This run uses the IHP SG13G2 PDK with a modified .lib file. The gates' delay, capacitance and power values were changed, so the results differ from those of the original IHP SG13G2. The other PDK files (.lef, .gds, wire RC) are unchanged.

==> src/rtl/mem_port_arbiter_pkg.sv <==
// Shared types for the instruction/data memory port arbiter.
// Owner tags for in-flight responses and the byte-to-word shift.
package mem_arb_pkg;
   typedef enum logic [1:0] {
      OWN_NONE,
      OWN_IF,
      OWN_D
   } owner_t;

   localparam int WORD_SHIFT = 2;
endpackage

==> src/rtl/mem_port_arbiter_if.sv <==
// Requester and RAM bundle for mem_port_arbiter.
// The arbiter takes the slave view; the core and RAM side take master.
interface mem_port_arbiter_if
   import mem_arb_pkg::*;
#(
   parameter int ADDR_W = 32,
   parameter int DATA_W = 32
);
   logic                       if_req;
   logic [ADDR_W-1:0]          if_addr;
   logic                       if_gnt;
   logic                       if_rvalid;
   logic [DATA_W-1:0]          if_rdata;

   logic                       d_req;
   logic                       d_we;
   logic [ADDR_W-1:0]          d_addr;
   logic [DATA_W-1:0]          d_wdata;
   logic                       d_gnt;
   logic                       d_rvalid;
   logic [DATA_W-1:0]          d_rdata;
   logic                       d_err;

   logic                       mem_en;
   logic                       mem_we;
   logic [ADDR_W-WORD_SHIFT-1:0] mem_addr;
   logic [DATA_W-1:0]          mem_wdata;
   logic [DATA_W-1:0]          mem_rdata;

   modport master (
      output if_req, if_addr,
      input  if_gnt, if_rvalid, if_rdata,
      output d_req, d_we, d_addr, d_wdata,
      input  d_gnt, d_rvalid, d_rdata, d_err,
      input  mem_en, mem_we, mem_addr, mem_wdata,
      output mem_rdata
   );

   modport slave (
      input  if_req, if_addr,
      output if_gnt, if_rvalid, if_rdata,
      input  d_req, d_we, d_addr, d_wdata,
      output d_gnt, d_rvalid, d_rdata, d_err,
      output mem_en, mem_we, mem_addr, mem_wdata,
      input  mem_rdata
   );
endinterface

==> src/rtl/mem_port_arbiter.sv <==
// Single-port RAM arbiter: data has priority, fetch is forced after
// STARVE_MAX consecutive data wins; responses routed one cycle later.
module mem_port_arbiter
   import mem_arb_pkg::*;
#(
   parameter int ADDR_W     = 32,
   parameter int DATA_W     = 32,
   parameter int STARVE_MAX = 4
) (
   input  logic              clk,
   input  logic              rst,
   mem_port_arbiter_if.slave bus
);
   localparam logic [3:0] LP_MAX = 4'(STARVE_MAX);

   logic [3:0]        r_starve_cnt;
   owner_t            r_pend_owner;
   logic              r_pend_err;
   logic              r_pend_we;

   logic              w_if_gnt;
   logic              w_d_gnt;
   logic              w_mis;
   logic              w_if_rv;
   logic              w_d_rv;
   logic [ADDR_W-1:0] w_addr;
   logic              w_unused;

   // Grants are forced low during reset so every output reads 0.
   always_comb begin
      w_if_gnt = 1'b0;
      w_d_gnt  = 1'b0;
      if (!rst) begin
         if (bus.if_req && (r_starve_cnt == LP_MAX))
            w_if_gnt = 1'b1;
         else if (bus.d_req)
            w_d_gnt = 1'b1;
         else if (bus.if_req)
            w_if_gnt = 1'b1;
      end
   end

   assign w_mis = w_d_gnt &&
                  (bus.d_addr[WORD_SHIFT-1:0] != '0);

   always_comb begin
      w_addr = '0;
      if (w_d_gnt)
         w_addr = bus.d_addr;
      else if (w_if_gnt)
         w_addr = bus.if_addr;
   end

   assign w_unused = ^bus.if_addr[WORD_SHIFT-1:0];

   always_ff @(posedge clk or posedge rst) begin
      if (rst) begin
         r_starve_cnt <= '0;
         r_pend_owner <= OWN_NONE;
         r_pend_err   <= 1'b0;
         r_pend_we    <= 1'b0;
      end else begin
         if (w_if_gnt)
            r_pend_owner <= OWN_IF;
         else if (w_d_gnt)
            r_pend_owner <= OWN_D;
         else
            r_pend_owner <= OWN_NONE;
         r_pend_err <= w_mis;
         r_pend_we  <= w_d_gnt && bus.d_we;
         if (w_if_gnt || !bus.if_req)
            r_starve_cnt <= '0;
         else if (w_d_gnt && (r_starve_cnt != LP_MAX))
            r_starve_cnt <= r_starve_cnt + 4'd1;
      end
   end

   assign bus.if_gnt    = w_if_gnt;
   assign bus.d_gnt     = w_d_gnt;
   assign bus.mem_en    = w_if_gnt || (w_d_gnt && !w_mis);
   assign bus.mem_we    = w_d_gnt && bus.d_we;
   assign bus.mem_addr  = w_addr[ADDR_W-1:WORD_SHIFT];
   assign bus.mem_wdata = rst ? '0 : bus.d_wdata;

   assign w_if_rv = (r_pend_owner == OWN_IF);
   assign w_d_rv  = (r_pend_owner == OWN_D);

   assign bus.if_rvalid = w_if_rv;
   assign bus.if_rdata  = w_if_rv ? bus.mem_rdata : '0;
   assign bus.d_rvalid  = w_d_rv;
   assign bus.d_err     = w_d_rv && r_pend_err;
   // Stores and misaligned accesses return zero data.
   assign bus.d_rdata   = (w_d_rv && !r_pend_err && !r_pend_we) ?
                          bus.mem_rdata : '0;
endmodule

==> src/flat_wrapper.sv <==
// flat-port wrapper written by rule: the top's interface ports become plain ports
module mem_port_arbiter_flat import mem_arb_pkg::*;
#(
   parameter int ADDR_W     = 32,
   parameter int DATA_W     = 32,
   parameter int STARVE_MAX = 4
)
  (clk, rst, bus_if_req, bus_if_addr, bus_if_gnt, bus_if_rvalid, bus_if_rdata, bus_d_req, bus_d_we, bus_d_addr, bus_d_wdata, bus_d_gnt, bus_d_rvalid, bus_d_rdata, bus_d_err, bus_mem_en, bus_mem_we, bus_mem_addr, bus_mem_wdata, bus_mem_rdata);
  mem_port_arbiter_if #(.ADDR_W(ADDR_W), .DATA_W(DATA_W)) bus_i ();
  input  logic clk;
  input  logic rst;
  input wire logic [$bits(bus_i.if_req)-1:0] bus_if_req;
  input wire logic [$bits(bus_i.if_addr)-1:0] bus_if_addr;
  output wire logic [$bits(bus_i.if_gnt)-1:0] bus_if_gnt;
  output wire logic [$bits(bus_i.if_rvalid)-1:0] bus_if_rvalid;
  output wire logic [$bits(bus_i.if_rdata)-1:0] bus_if_rdata;
  input wire logic [$bits(bus_i.d_req)-1:0] bus_d_req;
  input wire logic [$bits(bus_i.d_we)-1:0] bus_d_we;
  input wire logic [$bits(bus_i.d_addr)-1:0] bus_d_addr;
  input wire logic [$bits(bus_i.d_wdata)-1:0] bus_d_wdata;
  output wire logic [$bits(bus_i.d_gnt)-1:0] bus_d_gnt;
  output wire logic [$bits(bus_i.d_rvalid)-1:0] bus_d_rvalid;
  output wire logic [$bits(bus_i.d_rdata)-1:0] bus_d_rdata;
  output wire logic [$bits(bus_i.d_err)-1:0] bus_d_err;
  output wire logic [$bits(bus_i.mem_en)-1:0] bus_mem_en;
  output wire logic [$bits(bus_i.mem_we)-1:0] bus_mem_we;
  output wire logic [$bits(bus_i.mem_addr)-1:0] bus_mem_addr;
  output wire logic [$bits(bus_i.mem_wdata)-1:0] bus_mem_wdata;
  input wire logic [$bits(bus_i.mem_rdata)-1:0] bus_mem_rdata;
  assign bus_i.if_req = bus_if_req;
  assign bus_i.if_addr = bus_if_addr;
  assign bus_if_gnt = bus_i.if_gnt;
  assign bus_if_rvalid = bus_i.if_rvalid;
  assign bus_if_rdata = bus_i.if_rdata;
  assign bus_i.d_req = bus_d_req;
  assign bus_i.d_we = bus_d_we;
  assign bus_i.d_addr = bus_d_addr;
  assign bus_i.d_wdata = bus_d_wdata;
  assign bus_d_gnt = bus_i.d_gnt;
  assign bus_d_rvalid = bus_i.d_rvalid;
  assign bus_d_rdata = bus_i.d_rdata;
  assign bus_d_err = bus_i.d_err;
  assign bus_mem_en = bus_i.mem_en;
  assign bus_mem_we = bus_i.mem_we;
  assign bus_mem_addr = bus_i.mem_addr;
  assign bus_mem_wdata = bus_i.mem_wdata;
  assign bus_i.mem_rdata = bus_mem_rdata;
  mem_port_arbiter #(.ADDR_W(ADDR_W), .DATA_W(DATA_W), .STARVE_MAX(STARVE_MAX)) u_core (.clk(clk), .rst(rst), .bus(bus_i));
endmodule
==> config.mk <==
export PLATFORM = ihp-sg13g2
export DESIGN_NAME = mem_port_arbiter_flat
export DESIGN_NICKNAME = d
export VERILOG_FILES = /design/src/rtl/mem_port_arbiter_pkg.sv /design/src/rtl/mem_port_arbiter_if.sv /design/src/rtl/mem_port_arbiter.sv /design/src/flat_wrapper.sv
export SDC_FILE = /design/constraint.sdc
export NUM_CORES = 1
export LEC_CHECK = 0
export BUFFER_PORTS_ARGS = -buffer_cell sg13g2_buf_2
export CELL_PAD_IN_SITES_DETAIL_PLACEMENT = 1
export CELL_PAD_IN_SITES_GLOBAL_PLACEMENT = 1
export CORE_UTILIZATION = 26
export CTS_CLUSTER_SIZE = 5
export DETAILED_ROUTE_END_ITERATION = 16
export GPL_TIMING_DRIVEN = 0
export HOLD_SLACK_MARGIN = 0.02
export LIB_FILES = /design/modified/sg13g2_stdcell_typ_1p20V_25C.lib
export PLACE_DENSITY = 0.93
export REMOVE_ABC_BUFFERS = 1
export SLEW_MARGIN = 10
export SYNTH_ARGS = -nofsm -noshare
export SYNTH_HDL_FRONTEND = slang
export SYNTH_SLANG_ARGS = --single-unit
==> constraint.sdc <==
create_clock -name clk -period 1.1 [get_ports clk]
set_input_delay 0.11 -clock clk [delete_from_list [all_inputs] [get_ports clk]]
set_output_delay 0.11 -clock clk [all_outputs]
set_load 0.01 [all_outputs]
==> ihp-sg13g2_excerpts/config.mk <==
# From ihp-sg13g2/config.mk (excerpt)
# A value set with ?= is a default, which the design's own settings replace.
export DONT_USE_CELLS += \
sg13g2_lgcp_1 \
sg13g2_sighold \
sg13g2_slgcp_1 \
sg13g2_dfrbp_2
export MIN_ROUTING_LAYER    ?= Metal2
export MAX_ROUTING_LAYER    ?= Metal5
==> ihp-sg13g2_excerpts/tech.lef <==
# From ihp-sg13g2/lef/sg13g2_tech.lef (excerpt)
LAYER Metal1
  TYPE ROUTING ;
  DIRECTION HORIZONTAL ;
  PITCH 0.42 ;
  WIDTH 0.16 ;
END Metal1
LAYER Metal2
  TYPE ROUTING ;
  DIRECTION VERTICAL ;
  PITCH 0.48 ;
  WIDTH 0.20 ;
END Metal2
LAYER Metal3
  TYPE ROUTING ;
  DIRECTION HORIZONTAL ;
  PITCH 0.42 ;
  WIDTH 0.20 ;
END Metal3
LAYER Metal4
  TYPE ROUTING ;
  DIRECTION VERTICAL ;
  PITCH 0.48 ;
  WIDTH 0.20 ;
END Metal4
LAYER Metal5
  TYPE ROUTING ;
  DIRECTION HORIZONTAL ;
  PITCH 0.42 ;
  WIDTH 0.20 ;
END Metal5
# From ihp-sg13g2/lef/sg13g2_stdcell.lef (excerpt)
SITE CoreSite
  CLASS CORE ;
  SIZE 0.48 BY 3.78 ;
END CoreSite
==> ihp-sg13g2_excerpts/setRC.tcl <==
# From ihp-sg13g2/setRC.tcl (excerpt)
# kohm/um and pF/um, for estimates until the routed wires are extracted.
set_layer_rc -layer Metal2 -resistance 2.53519E-03 -capacitance 1.69121E-04
set_layer_rc -layer Metal3 -resistance 1.54329E-03 -capacitance 1.82832E-04
set_layer_rc -layer Metal4 -resistance 6.31424E-04 -capacitance 1.66454E-04
set_layer_rc -layer Metal5 -resistance 6.84051E-04 -capacitance 8.57431E-05
set_wire_rc -signal -resistance 2.07259E-03 -capacitance 1.73072E-04
set_wire_rc -clock -resistance 2.48603E-03 -capacitance 1.44812E-04
==> ihp-sg13g2_excerpts/modified/cells.lib <==
/* Modified .lib (not the original IHP SG13G2 values) */
/* Excerpt of the modified library that the flow read. It holds, for a selection of cell families,
   the type with the most instances after synthesis of run 1. Some cells of the worst setup path
   after synthesis of run 1 are included. Delay tables are given for some arcs of that path, cut to
   the rows and columns near its slews and loads. Where several tables fit an arc's edges, the
   slowest sets its delay; tables that set no delay on this path are left out. The other tables are
   samples, cut to their first index points. Other cells, attributes and tables are omitted. */
/* /design/modified/sg13g2_stdcell_typ_1p20V_25C.lib (modified) */
library (sg13g2_stdcell_typ_1p20V_25C) {
  delay_model : table_lookup;
  capacitive_load_unit (1,pf);
  leakage_power_unit : "1pW";
  time_unit : "1ns";
  voltage_unit : "1V";
  nom_voltage : 1.2;
  power_lut_template (POWER_7x7ds1) {
    variable_1 : input_transition_time;
    variable_2 : total_output_net_capacitance;
  }
  lu_table_template (TIMING_DELAY_7x7ds1) {
    variable_1 : input_net_transition;
    variable_2 : total_output_net_capacitance;
  }
  cell (sg13g2_a21o_1) {
    area : 12.7008;
    cell_leakage_power : 174.126;
    pin (X) {
      direction : "output";
      function : "((A1*A2)+B1)";
      timing () {
        related_pin : "A1";
        timing_sense : positive_unate;
        timing_type : combinational;
        when : "!B1";
        cell_rise (TIMING_DELAY_7x7ds1) {
          index_1 ("0.0186, 0.0966");
          index_2 ("0.001, 0.0234, 0.039");
          values ( \
            "0.0831918, 0.156004, 0.201337", \
            "0.120142, 0.193083, 0.238395" \
          );
        }
      }
      internal_power () {
        related_pin : "B1";
        rise_power (POWER_7x7ds1) {
          index_1 ("0.0186, 0.0966, 0.174");
          index_2 ("0.001, 0.0234, 0.039");
          values ( \
            "0.00386896, 0.00412656, 0.00412745", \
            "0.00364856, 0.00386719, 0.00395019", \
            "0.00365294, 0.00379854, 0.00380815" \
          );
        }
      }
    }
    pin (A1) {
      direction : "input";
      capacitance : 0.00230994;
    }
    pin (A2) {
      direction : "input";
      capacitance : 0.00238624;
    }
    pin (B1) {
      direction : "input";
      capacitance : 0.00223689;
    }
  }
  cell (sg13g2_and2_1) {
    area : 9.072;
    cell_leakage_power : 137.61;
    pin (X) {
      direction : "output";
      function : "(A*B)";
      timing () {
        related_pin : "A";
        timing_sense : positive_unate;
        timing_type : combinational;
        cell_rise (TIMING_DELAY_7x7ds1) {
          index_1 ("0.0186, 0.0966");
          index_2 ("0.001, 0.0234, 0.039");
          values ( \
            "0.0742532, 0.151292, 0.200239", \
            "0.110306, 0.188434, 0.237297" \
          );
        }
      }
      internal_power () {
        related_pin : "B";
        rise_power (POWER_7x7ds1) {
          index_1 ("0.0186, 0.0966, 0.174");
          index_2 ("0.001, 0.0234");
          values ( \
            "0.00580078, 0.00609955", \
            "0.00561777, 0.00588522", \
            "0.00558443, 0.00580738" \
          );
        }
      }
    }
    pin (A) {
      direction : "input";
      capacitance : 0.00226288;
    }
    pin (B) {
      direction : "input";
      capacitance : 0.00225715;
    }
  }
  cell (sg13g2_buf_2) {
    area : 9.072;
    cell_leakage_power : 194.253;
    pin (X) {
      direction : "output";
      function : "A";
    }
    pin (A) {
      direction : "input";
      capacitance : 0.00309073;
    }
  }
  cell (sg13g2_buf_4) {
    area : 14.5152;
    pin (X) {
      direction : "output";
      function : "A";
      timing () {
        related_pin : "A";
        timing_sense : positive_unate;
        timing_type : combinational;
        cell_rise (TIMING_DELAY_7x7ds1) {
          index_1 ("0.0186, 0.0966");
          index_2 ("0.001, 0.0936, 0.156");
          values ( \
            "0.053147, 0.109854, 0.142871", \
            "0.0844215, 0.142015, 0.17486" \
          );
        }
      }
    }
    pin (A) {
      direction : "input";
      capacitance : 0.00436854;
    }
  }
  cell (sg13g2_dfrbpq_1) {
    area : 48.9888;
    cell_leakage_power : 990.401;
    pin (Q) {
      direction : "output";
      function : "IQ";
      timing () {
        related_pin : "CLK";
        timing_sense : non_unate;
        timing_type : rising_edge;
        cell_rise (TIMING_DELAY_7x7ds1) {
          index_1 ("0.0186, 0.0966");
          index_2 ("0.001, 0.0234, 0.039");
          values ( \
            "0.184448, 0.261436, 0.312549", \
            "0.228782, 0.306448, 0.357698" \
          );
        }
      }
    }
    pin (CLK) {
      direction : "input";
      capacitance : 0.00315744;
    }
    pin (D) {
      direction : "input";
      capacitance : 0.00161837;
    }
    pin (RESET_B) {
      direction : "input";
      capacitance : 0.00579879;
    }
    ff (IQ,IQN) {
      clear : "RESET_B'";
      clocked_on : "CLK";
      next_state : "D";
    }
  }
  cell (sg13g2_inv_1) {
    area : 5.4432;
    cell_leakage_power : 103.955;
    pin (Y) {
      direction : "output";
      function : "!(A)";
      timing () {
        related_pin : "A";
        timing_sense : negative_unate;
        timing_type : combinational;
        cell_rise (TIMING_DELAY_7x7ds1) {
          index_1 ("0.0186, 0.0966, 0.174");
          index_2 ("0.001, 0.0234");
          values ( \
            "0.0195365, 0.0806521", \
            "0.0378417, 0.12101", \
            "0.0469863, 0.152978" \
          );
        }
      }
    }
    pin (A) {
      direction : "input";
      capacitance : 0.00243733;
    }
  }
  cell (sg13g2_mux2_1) {
    area : 18.144;
    cell_leakage_power : 369.509;
    pin (X) {
      direction : "output";
      function : "(!S*A0)+(S*A1)";
      timing () {
        related_pin : "A0";
        timing_sense : positive_unate;
        timing_type : combinational;
        cell_rise (TIMING_DELAY_7x7ds1) {
          index_1 ("0.0186, 0.0966, 0.174");
          index_2 ("0.001, 0.0234, 0.039");
          values ( \
            "0.0972031, 0.184091, 0.238706", \
            "0.140898, 0.228195, 0.282929", \
            "0.170631, 0.259027, 0.313937" \
          );
        }
      }
    }
    pin (A0) {
      direction : "input";
      capacitance : 0.00322544;
    }
    pin (A1) {
      direction : "input";
      capacitance : 0.00334615;
    }
    pin (S) {
      direction : "input";
      capacitance : 0.00585836;
    }
  }
  cell (sg13g2_nand3_1) {
    area : 9.072;
    cell_leakage_power : 145.599;
    pin (Y) {
      direction : "output";
      function : "!(A*B*C)";
      internal_power () {
        related_pin : "C";
        rise_power (POWER_7x7ds1) {
          index_1 ("0.0186, 0.0966, 0.174");
          index_2 ("0.001, 0.0234");
          values ( \
            "0.0018627, 0.00187214", \
            "0.00169454, 0.00178763", \
            "0.00174198, 0.00174296" \
          );
        }
      }
    }
    pin (A) {
      direction : "input";
      capacitance : 0.00262059;
    }
    pin (B) {
      direction : "input";
      capacitance : 0.00273864;
    }
    pin (C) {
      direction : "input";
      capacitance : 0.00271104;
    }
  }
  cell (sg13g2_nand4_1) {
    area : 10.8864;
    pin (Y) {
      direction : "output";
      function : "!(A*B*C*D)";
      timing () {
        related_pin : "A";
        timing_sense : negative_unate;
        timing_type : combinational;
        cell_fall (TIMING_DELAY_7x7ds1) {
          index_1 ("0.0186, 0.0966");
          index_2 ("0.001, 0.0234, 0.039");
          values ( \
            "0.0599993, 0.248021, 0.376651", \
            "0.087448, 0.282976, 0.412088" \
          );
        }
      }
    }
    pin (A) {
      direction : "input";
      capacitance : 0.00261264;
    }
    pin (B) {
      direction : "input";
      capacitance : 0.00273941;
    }
    pin (C) {
      direction : "input";
      capacitance : 0.00275645;
    }
    pin (D) {
      direction : "input";
      capacitance : 0.0027294;
    }
  }
  cell (sg13g2_nor2b_1) {
    area : 9.072;
    cell_leakage_power : 237.07;
    pin (Y) {
      direction : "output";
      function : "!(A+!B_N)";
      timing () {
        related_pin : "B_N";
        timing_sense : positive_unate;
        timing_type : combinational;
        cell_rise (TIMING_DELAY_7x7ds1) {
          index_1 ("0.0186, 0.0966");
          index_2 ("0.001, 0.0234, 0.039");
          values ( \
            "0.0560747, 0.158495, 0.228535", \
            "0.0822346, 0.184848, 0.255104" \
          );
        }
      }
    }
    pin (A) {
      direction : "input";
      capacitance : 0.0032743;
    }
    pin (B_N) {
      direction : "input";
      capacitance : 0.00253784;
    }
  }
  cell (sg13g2_o21ai_1) {
    area : 9.072;
    cell_leakage_power : 170.964;
    pin (Y) {
      direction : "output";
      function : "!((A1+A2)*B1)";
      timing () {
        related_pin : "A1";
        timing_sense : negative_unate;
        timing_type : combinational;
        cell_rise (TIMING_DELAY_7x7ds1) {
          index_1 ("0.0186, 0.0966");
          index_2 ("0.001, 0.0234");
          values ( \
            "0.0755309, 0.252699", \
            "0.107744, 0.289316" \
          );
        }
      }
    }
    pin (A1) {
      direction : "input";
      capacitance : 0.00313554;
    }
    pin (A2) {
      direction : "input";
      capacitance : 0.00310676;
    }
    pin (B1) {
      direction : "input";
      capacitance : 0.00298496;
    }
  }
  cell (sg13g2_or3_1) {
    area : 12.7008;
    cell_leakage_power : 120.704;
    pin (X) {
      direction : "output";
      function : "(A+B+C)";
      timing () {
        related_pin : "A";
        timing_sense : positive_unate;
        timing_type : combinational;
        cell_rise (TIMING_DELAY_7x7ds1) {
          index_1 ("0.0186, 0.0966, 0.174");
          index_2 ("0.001, 0.0234");
          values ( \
            "0.0916701, 0.18772", \
            "0.149728, 0.246337", \
            "0.189199, 0.28736" \
          );
        }
      }
    }
    pin (A) {
      direction : "input";
      capacitance : 0.00324279;
    }
    pin (B) {
      direction : "input";
      capacitance : 0.00315954;
    }
    pin (C) {
      direction : "input";
      capacitance : 0.00300385;
    }
  }
}
The following results are with the modified .lib, not the original.
== Use of the excerpt's cells after synthesis of run 1 ==
{| class="wikitable"
|+ Instances and area
! library cell !! number !! area of all instances (µm²)
|-
| and2_1 || 66 || 598.8
|-
| nand3_1 || 61 || 553.4
|-
| nand4_1 || 60 || 653.2
|-
| nor2b_1 || 38 || 344.7
|-
| a21o_1 || 32 || 406.4
|-
| buf_2 || 32 || 290.3
|-
| dfrbpq_1 || 8 || 391.9
|-
| o21ai_1 || 4 || 36.3
|-
| inv_1 || 4 || 21.8
|-
| buf_4 || 3 || 43.5
|-
| mux2_1 || 1 || 18.1
|-
| or3_1 || 1 || 12.7
|-
| other types (11) || 71 || 800.2
|-
| all cells || 381 || 4171.3
|}

== Cell delays on the worst setup path before layout of run 1 ==
Ideal clock, no wire load.

* Path type: register to output
* Launch clock arrival: 0.0000 ns

{| class="wikitable"
|+ Arcs
! library cell !! pins !! edge in and out !! input transition (ns) !! fanout !! output load (pF) !! arc delay (ns)
|-
| dfrbpq_1 || CLK->Q || rise->rise || 0.0000 || 5 || 0.0144 || 0.2199
|-
| nor2b_1 || B_N->Y || rise->rise || 0.0811 || 1 || 0.0046 || 0.0933
|-
| buf_4 || A->X || rise->rise || 0.0496 || 10 || 0.0283 || 0.0824
|-
| buf_2 || A->X || rise->rise || 0.0345 || 10 || 0.0233 || 0.0734
|-
| a21o_1 || A1->X || rise->rise || 0.0440 || 1 || 0.0026 || 0.1006
|-
| nand4_1 || A->Y || rise->fall || 0.0284 || 1 || 0.0100 || 0.1394
|}

* Arrival time: 0.7090 ns
* Data required time: 0.9900 ns
* Setup slack: 0.2810 ns

The following results are with the modified .lib, not the original.
==> metrics.yaml, run 1 <==
timing:
  rsz0062_at_grt: "true"
  drv_fanout: 0
  period_needed_ps: 1170
  slew_headroom_pct: 93.7
  hold_violations: 0
  max_freq_mhz: 853
  fin_hold_ws_ps: 142
  setup_violations: 11
  fin_crit_sh_pct: 107
  setup_tns_ps: -243
  finalMaxSlewViolations: 0
  skew_ps: 1.99
  layout_setup_ws_ps: -72.5
  worst_slew_pin_slew_ps: 159
synth:
  synth_top_area_share_pct: 15.7
  syn_area_per_cell_um2: 10.9
  ys_types: 23
  synthCells: 381
  synth_area_leaders: "nand4_1 16%, and2_1 14%, nand3_1 13%"
  synth_area_leader_cell: "nand4_1"
  syn_area_um2: 4170
  synth_seq_cells: 8
  yosysWarnings: 1
  seq_area_frac_synth_pct: 9.40
global_routing:
  grt_overflow: 0
  metal2_usage_pct: 27.2
  grt_start_max_net_pins: 9
  grt.total_usage_pct: 11.4
  busiest_layer: "Metal2"
  metal3_usage_pct: 19.0
  metal4_usage_pct: 0.469
  antenna_found_initial: 0
  grt_pass1_vias: 4148
  grt_pass1_wl_um: 33700
power:
  pwr-share-clk_pct: 10.8
  power_frac_seq_pct: 28.5
  ir_drop_mv: 5.04
  p_leak_nw: 604
  p_per_area_nw_per_um2: 168
  p_int_w: 0.000742
  p_comb_share_pct: 60.6
  p_switching_w: 0.000511
  swShare_pct: 40.8
detailed_routing:
  first_pass_iters: 4
  vias_per_cell: 5.89
  wl_um: 23600
  initialDrtViolationCount: 261
  ant_nets: 0
  drcViolationCount: 0
  route.detailed.wl_per_inst_um: 33.9
  vias: 4105
clocking:
  numCtsBuffers: 3
  clock_sinks: 8
  insertion_delay_ps: 120
  cts-root-buf: "buf_4"
  cts_buffer_depth: 2
  cts.clk_slew.worst_paths_ps: 30
  htreeDepth: 1
  cts_tree: "built"
layout:
  mostFrequentLayoutCell: "buf_2"
  final_cell_mix: "286 x buf_2, 65 x and2_1, 61 x nand3_1"
  antenna_cells: 0
  nNetsFinal: 832
  drive_gt1_share_pct: 48.5
  syn2layout_area_growth_pct: 78.8
worst_setup_path:
  cp_max_fo: 6
  startpoint: "u_core.r_starve_cnt[2]"
  required_ps: 990
  start_kind: "flip-flop"
  critPathKind: "reg -> out"
  end_kind: "output port"
  reg2reg_from: "u_core.r_starve_cnt[2]"
  r2r_cells: 4
  cp_data_arrival_time_ps: 1060
run:
  cap_violations: 0
outcome:
  run_status: "finished with violations"
  violations: "negative setup slack"
placed_design:
  port_buffers: 263
  post-place-ws_ps: -365
  gp_congestion: 0.623
  dp_hpwl_um: 20000
worst_hold_path:
  min_from: "bus_d_we"
  hold_class: "in -> reg"
  holdPathStages: 3
floorplanning:
  die_w_um: 162
  n_tap_cell: 0
  coreArea_um2: 15700
  pin_count: 266
  initial_core_util_pct: 26.5
  die_h_um: 162
  die_area_um2: 26100
  num_rows: 33
-- layout make-up --
| class | count | area (um^2) |
|---|---|---|
| Clock buffer | 3 | 43.5 |
| Fill cell | 1302 | 8290 |
| Inverter | 4 | 23.6 |
| Multi-Input combinational cell | 318 | 3260 |
| Sequential cell | 8 | 401 |
| Timing Repair Buffer | 364 | 3730 |
-- flip-flops by register name (all words and copies together), names as in the netlist --
signal               count
u_core.r_pend_owner      2
u_core.r_starve_cnt      4
u_core.r_pend_we         1
u_core.r_pend_err        1
-- power by group through the flow --
stage | Sequential [W] | Combinational, W | Clock [W]
floorplan | 0.000358 | 0.000250 | 0
finish | 0.000358 | 0.000760 | 0.000136
detailed placement | 0.000360 | 0.000694 | 0
global placement | 0.000359 | 0.000602 | 0
global route | 0.000358 | 0.000828 | 0.000152
CTS | 0.000357 | 0.000735 | 0.000138
-- synth_stat cells, drive strengths merged --
cell and n:
a221oi 1, a21o 32, and2 66, nand2b 1, nor3 2, inv 4, nor2b 40, dfrbpq 8
and3 2, nand3 61, a21oi 3, nand4 60, nand2 6, nand3b 32, or3 1, buf 51
o21ai 4, nor2 6, mux2 1
-- worst max-delay path: stages, from the launching register on --
cell and delay, ps:
dfrbpq_2 220, nor2b_2 130, buf_2 90, buf_8 60, buf_16 50, buf_8 50, a21o_1 100, nand4_1 140
buf_2 100
-- final timing paths --
| path | end | slack [ps] |
|---|---|---|
| max | bus_mem_addr[12] | -70 |
| min | u_core.r_pend_we | 140 |
| max reg2reg | u_core.r_starve_cnt[3] | 170 |
| min reg2reg | u_core.r_starve_cnt[1] | 420 |
| max in group asynchronous | u_core.r_starve_cnt[0] | 500 |
| min in group asynchronous | u_core.r_starve_cnt[3] | 340 |
-- cell families (layout without fill, tap and decap cells) --
group,after synthesis,after routing,synth area share (%)
simple gates,277,277,65.7
flops,8,8,9.40
mux,1,1,0.435
compound gates,40,40,11.6
buf+inv,55,371,12.9
-- what timing repair did --
item                                    CTS  global route
setup buffers                            15            14
pin swaps                                 6            14
endpoints found under the setup margin   72            65
hold endpoints to repair                  0             0
hold buffers                              0             0
resized for setup                        77            39
-- routing by layer --
layer   up-vias  wire length, um
Metal1     1999                -
Metal2     1968            11400
Metal3      136            11400
Metal4        2              785
Metal5        -                6
-- through the flow --
| step | instance area (um^2) | power (W) | cells | utilization, % |
|---|---|---|---|---|
| detailed placement | 6600 | 0.00105 | 670 | 41.9 |
| finish | 7460 | 0.00125 | 697 | 47.4 |
| floorplan | 3660 | 0.000608 | 330 | - |
| CTS | 7010 | 0.00123 | 684 | 44.5 |
| global route | 7460 | 0.00134 | 697 | 47.4 |
| global placement | 6040 | 0.000961 | 593 | 38.4 |
Power figures use the tool's default switching activity.
==> run 2: changes to the inputs <==
--- a/config.mk
+++ b/config.mk
@@ -5,16 +5,17 @@
 export SDC_FILE = /design/constraint.sdc
 export NUM_CORES = 1
 export LEC_CHECK = 0
+export ABC_AREA = 1
 export BUFFER_PORTS_ARGS = -buffer_cell sg13g2_buf_2
 export CELL_PAD_IN_SITES_DETAIL_PLACEMENT = 1
 export CELL_PAD_IN_SITES_GLOBAL_PLACEMENT = 1
-export CORE_UTILIZATION = 26
+export CORE_UTILIZATION = 21
 export CTS_CLUSTER_SIZE = 5
 export DETAILED_ROUTE_END_ITERATION = 16
 export GPL_TIMING_DRIVEN = 0
 export HOLD_SLACK_MARGIN = 0.02
 export LIB_FILES = /design/modified/sg13g2_stdcell_typ_1p20V_25C.lib
-export PLACE_DENSITY = 0.93
+export PLACE_DENSITY = 0.92
 export REMOVE_ABC_BUFFERS = 1
 export SLEW_MARGIN = 10
 export SYNTH_ARGS = -nofsm -noshare
The following results are with the modified .lib, not the original.
==> metrics.yaml, run 2 <==
outcome:
  run_status: "complete, no violations"
clocking:
  cts-root-buf: "buf_4"
  cts.clk_slew.worst_paths_ps: 30
  insertion_delay_ps: 120
  clock_sinks: 8
  cts_tree: "built"
  htreeDepth: 1
  cts_buffer_depth: 2
  numCtsBuffers: 3
worst_setup_path:
  critPathKind: "in -> out"
  r2r_slack_ps: 280
  cp_max_fo: 8
  end_kind: "output port"
  r2r_cells: 8
  required_ps: 990
  cp_data_arrival_time_ps: 910
  start_kind: "input port"
synth:
  ys.flop_type: "dfrbpq_1"
  synth-xor-area-share_pct: 0
  synth_comb_area_leader: "simple AND/OR/NAND/NOR gates"
  synth_compound_area_share_pct: 0
  synth.area.mux_share_pct: 0
  synthTopCellsByCount: "131 x inv_1, 111 x nor2_1, 54 x nor3_1"
  synthCells: 394
  syn_area_per_cell_um2: 8.40
  yosysMostFrequentCell: "inv_1"
  synth_seq_cells: 8
  synth_area_leaders: "nor2_1 24%, inv_1 22%, nor3_1 15%"
  yosys.area_share.simple_pct: 58.8
  synth_area_leader_cell: "nor2_1"
  synth_top_area_share_pct: 24.3
  seq_area_frac_synth_pct: 11.8
  yosysWarnings: 1
  ys_types: 17
  syn_area_um2: 3310
global_routing:
  grt_pass1_wl_um: 24400
  grt_pass1_vias: 3131
  grt.total_usage_pct: 8.49
  grt_overflow: 0
  antenna_found_initial: 0
  grt_start_max_net_pins: 9
floorplanning:
  n_tap_cell: 0
  num_rows: 32
  pin_count: 266
  die_h_um: 161
  die_w_um: 161
  die_area_um2: 25800
  initial_core_util_pct: 21.9
  coreArea_um2: 15100
detailed_routing:
  metal3_length_um: 8790
  route.detailed.wl_per_inst_um: 25.3
  ant_nets: 0
  initialDrtViolationCount: 141
  top_layer: "Metal5"
  metal2_length_um: 8200
  vias: 2952
  first_pass_iters: 4
  drcViolationCount: 0
  vias_per_cell: 4.37
  route.metal4.wl_um: 115
  wl_um: 17100
timing:
  period_needed_ps: 1020
  slew_headroom_pct: 94.0
  hold_violations: 0
  worst_slew_pin_slew_ps: 151
  finalMaxSlewViolations: 0
  max_freq_mhz: 978
  skew_ps: 0.355
  fin_crit_sh_pct: 92.9
  drv_fanout: 0
  setup_violations: 0
layout:
  post-route-util_pct: 39.8
  top_regs: "u_core.r_starve_cnt: 4 flops, u_core.r_pend_owner: 2 flops"
  syn2layout_area_growth_pct: 81.4
  nFillCells: 1339
  largest_reg_flops: 4
  nNetsFinal: 811
  mostFrequentLayoutCell: "buf_2"
  regMostFlops: "u_core.r_starve_cnt"
  final_cell_mix: "269 x buf_2, 130 x inv_1, 105 x nor2_1"
  antenna_cells: 0
  finalNonFillerCells: 676
  drive_gt1_share_pct: 47.3
power:
  p_per_area_nw_per_um2: 193
  p_leak_nw: 648
  ir_drop_mv: 5.02
placed_design:
  gp_congestion: 0.613
  place_inst: 669
  port_buffers: 263
  dp_hpwl_um: 15500
worst_hold_path:
  holdPathStages: 2
  hold_class: "in -> reg"
run:
  cap_violations: 0
[run 2: path summary, 6_finish.rpt]
| check | to | startpoint |
|---|---|---|
| worst max-delay path | bus_mem_addr[3] | rst |
| worst min-delay path | u_core.r_pend_we | bus_d_we |
| worst max register to register | u_core.r_pend_we | u_core.r_starve_cnt[2] |
| worst min register to register | u_core.r_starve_cnt[0] | u_core.r_starve_cnt[0] |
| max in group asynchronous | u_core.r_pend_err | rst |
| min in group asynchronous | u_core.r_pend_we | rst |
[run 2: timing repair]
| action | in CTS | in global routing |
|---|---|---|
| endpoints found under the setup margin | 51 | 43 |
| hold buffers | 0 | 0 |
| setup buffers | 1 | 5 |
| resized for setup | 34 | 21 |
| pin swaps | 1 | 3 |
[run 2: worst max-delay path: stages]
cell and delay, ps:
buf_2 50, buf_4 70, inv_4 40, buf_4 90
nand2_2 50, buf_1 90, buf_4 90, buf_2 100
nor3_1 90, nor2_1 40, inv_1 30, buf_2 60
[run 2: final cells by class]
class                      count  area [um^2]  area share (%)
sequential                     8          399            6.65
multi-input combinational    230         1990            33.1
timing repair buffer         302         2840            47.3
inverter                     133          733            12.2
clock buffer                   3         43.5           0.726
[run 2: stage by stage]
step	total power (W)	setup slack [ps]	instance area [um^2]	TNS, ps	hold slack, ps
2_1_floorplan	0.000660	-247	3070	-8430	234
3_3_place_gp	0.000961	-661	5460	-36030	284
3_5_place_dp	0.000995	-286	5710	-6570	286
4_1_cts	0.00115	0.173	5860	0	159
5_1_grt	0.00125	-13.2	6000	-15.0	162
6_report	0.00116	77.7	6000	0	163
[run 2: power by group]
part | internal (W) | switching [W]
logic | 0.000264 | 0.000368
registers | 0.000377 | 0.0000146
clock network | 0.0000688 | 0.0000643
total | 0.000709 | 0.000447
[run 2: logic make-up (layout without fill, tap and decap cells)]
kind of cell | Yosys count | count (layout)
and+or+nand+nor | 230 | 230
DFF | 8 | 8
buffers and inverters | 156 | 438
[run 2: layer usage]
layer   vias up  GRT usage, %
Metal1     1673             -
Metal2     1257          19.1
Metal3       20          15.2
Metal4        2         0.105
Metal5        -             0
==> run 3: changes to the inputs <==
--- a/config.mk
+++ b/config.mk
@@ -7,8 +7,10 @@
 export LEC_CHECK = 0
 export ABC_AREA = 1
 export BUFFER_PORTS_ARGS = -buffer_cell sg13g2_buf_2
+export CAP_MARGIN = 30
 export CELL_PAD_IN_SITES_DETAIL_PLACEMENT = 1
 export CELL_PAD_IN_SITES_GLOBAL_PLACEMENT = 1
+export CORE_ASPECT_RATIO = 1.75
 export CORE_UTILIZATION = 21
 export CTS_CLUSTER_SIZE = 5
 export DETAILED_ROUTE_END_ITERATION = 16
@@ -17,7 +19,6 @@
 export LIB_FILES = /design/modified/sg13g2_stdcell_typ_1p20V_25C.lib
 export PLACE_DENSITY = 0.92
 export REMOVE_ABC_BUFFERS = 1
-export SLEW_MARGIN = 10
 export SYNTH_ARGS = -nofsm -noshare
 export SYNTH_HDL_FRONTEND = slang
 export SYNTH_SLANG_ARGS = --single-unit
The following results are with the modified .lib, not the original.
==> metrics.yaml, run 3 (synthesis results as in run 2) <==
clocking:
  insertion_delay_ps: 90
  cts.clk_slew.worst_paths_ps: 20
  cts-root-buf: "buf_8"
  numCtsBuffers: 3
  htreeDepth: 1
  cts_buffer_depth: 2
  cts_tree: "built"
  cts_hold_buf: 0
  clock_sinks: 8
layout:
  finalInstanceArea_um2: 6030
  mostFrequentLayoutCell: "buf_2"
  nNetsFinal: 814
  post-route-util_pct: 39.3
  largest_reg_flops: 4
  nFillCells: 1356
  multi_input_area_um2: 1980
  antenna_cells: 0
  finalNonFillerCells: 679
  regMostFlops: "u_core.r_starve_cnt"
  syn2layout_area_growth_pct: 82.3
  drive_gt1_share_pct: 46.8
  final_cell_mix: "274 x buf_2, 131 x inv_1, 108 x nor2_1"
  top_regs: "u_core.r_starve_cnt: 4 flops, u_core.r_pend_owner: 2 flops"
  regArea_um2: 399
placed_design:
  placedInstanceArea_um2: 5720
  place_inst: 670
  gp_congestion: 0.633
  port_buffers: 263
  dp_hpwl_um: 15900
worst_setup_path:
  end_kind: "output port"
  start_kind: "flip-flop"
  required_ps: 990
  critPathKind: "reg -> out"
  cp_max_fo: 8
  cp_data_arrival_time_ps: 930
detailed_routing:
  vias: 3065
  top_layer: "Metal4"
  vias_per_cell: 4.51
  drcViolationCount: 0
  metal3_length_um: 8030
  initialDrtViolationCount: 126
  metal2_length_um: 9550
  wl_um: 17700
  first_pass_iters: 5
  route.detailed.wl_per_inst_um: 26.1
  route.metal4.wl_um: 162
  ant_nets: 0
timing:
  period_needed_ps: 1040
  max_freq_mhz: 964
  finalMaxSlewViolations: 0
  hold_violations: 0
  slew_headroom_pct: 94.2
  setup_tns_ps: 0
  setup_violations: 0
  skew_ps: 1.72
  drv_fanout: 0
  worst_slew_pin_slew_ps: 145
  fin_crit_sh_pct: 94.3
global_routing:
  grt_pass1_wl_um: 24900
  grt.total_usage_pct: 8.79
  antenna_found_initial: 0
  grt_start_max_net_pins: 9
  grt_overflow: 0
  grt_pass1_vias: 3133
power:
  power_w: 0.00125
  ir_drop_mv: 1.71
  p_per_area_nw_per_um2: 208
  p_leak_nw: 669
floorplanning:
  die_w_um: 130
  num_rows: 43
  n_tap_cell: 0
  coreArea_um2: 15400
  pin_count: 266
  die_h_um: 201
  die_area_um2: 26100
  initial_core_util_pct: 21.5
outcome:
  run_status: "complete, no violations"
worst_hold_path:
  hold_class: "in -> reg"
run:
  cap_violations: 0
[run 3: cell types whose count changed in the layout (fill, tap and decap cells not counted), moves of 2 or more]
cell | before | now
buf_2 | 269 | 274
buf_1 | 16 | 18
nor2_1 | 105 | 108
buf_8 | 4 | 8
buf_4 | 16 | 8
nor2_2 | 8 | 5
[run 3: metrics by stage]
stage	worst slack, ps	hold WS [ps]
2_1_floorplan	-247	234
3_3_place_gp	-703	285
3_5_place_dp	-500	295
4_1_cts	7.48	198
5_1_grt	-18.8	212
6_report	63.1	197
[run 3: metal layers]
layer	track usage (%)	up-vias
Metal1	-	1680
Metal4	0	0
Metal5	0	-
Metal3	13.8	30
Metal2	22.6	1355
[run 3: cell type report]
| type | count | area share [%] |
|---|---|---|
| Clock buffer | 3 | 1.17 |
| Inverter | 133 | 12.1 |
| Timing Repair Buffer | 305 | 47.2 |
| Sequential cell | 8 | 6.61 |
| Multi-Input combinational cell | 230 | 32.9 |
[run 3: repair_timing]
action | in CTS | in global routing
setup buffers | 6 | 5
gates cloned | 0 | 0
gates resized for setup | 31 | 20
pin swaps | 3 | 3
setup endpoints to repair | 42 | 43
[run 3: where the power goes]
group          total, W  switching, W  internal [W]
Sequential     0.000394     0.0000163      0.000378
Combinational  0.000638      0.000372      0.000266
Clock          0.000222     0.0000831      0.000138
Total           0.00125      0.000471      0.000783
[run 3: path summary, 6_finish.rpt]
path,startpoint,end,slack [ps],cells past startpoint
worst min register to register,u_core.r_starve_cnt[0],u_core.r_starve_cnt[0],350,2
min in group asynchronous,rst,u_core.r_starve_cnt[3],410,4
max in group asynchronous,rst,u_core.r_pend_owner[0],600,5
worst max register to register,u_core.r_starve_cnt[2],u_core.r_pend_we,230,7
worst max-delay path,u_core.r_starve_cnt[0],bus_mem_addr[20],60,11
worst min-delay path,bus_d_we,u_core.r_pend_we,200,2
[run 3: worst max-delay path: stages, from the launching register on]
cell and delay (ps):
dfrbpq_2 230, nor2_2 60, inv_1 40, nor2_1 60, nor2b_1 40, buf_4 70, buf_8 70, buf_8 60
nor3_1 70, nor2_1 30, inv_1 40, buf_2 60
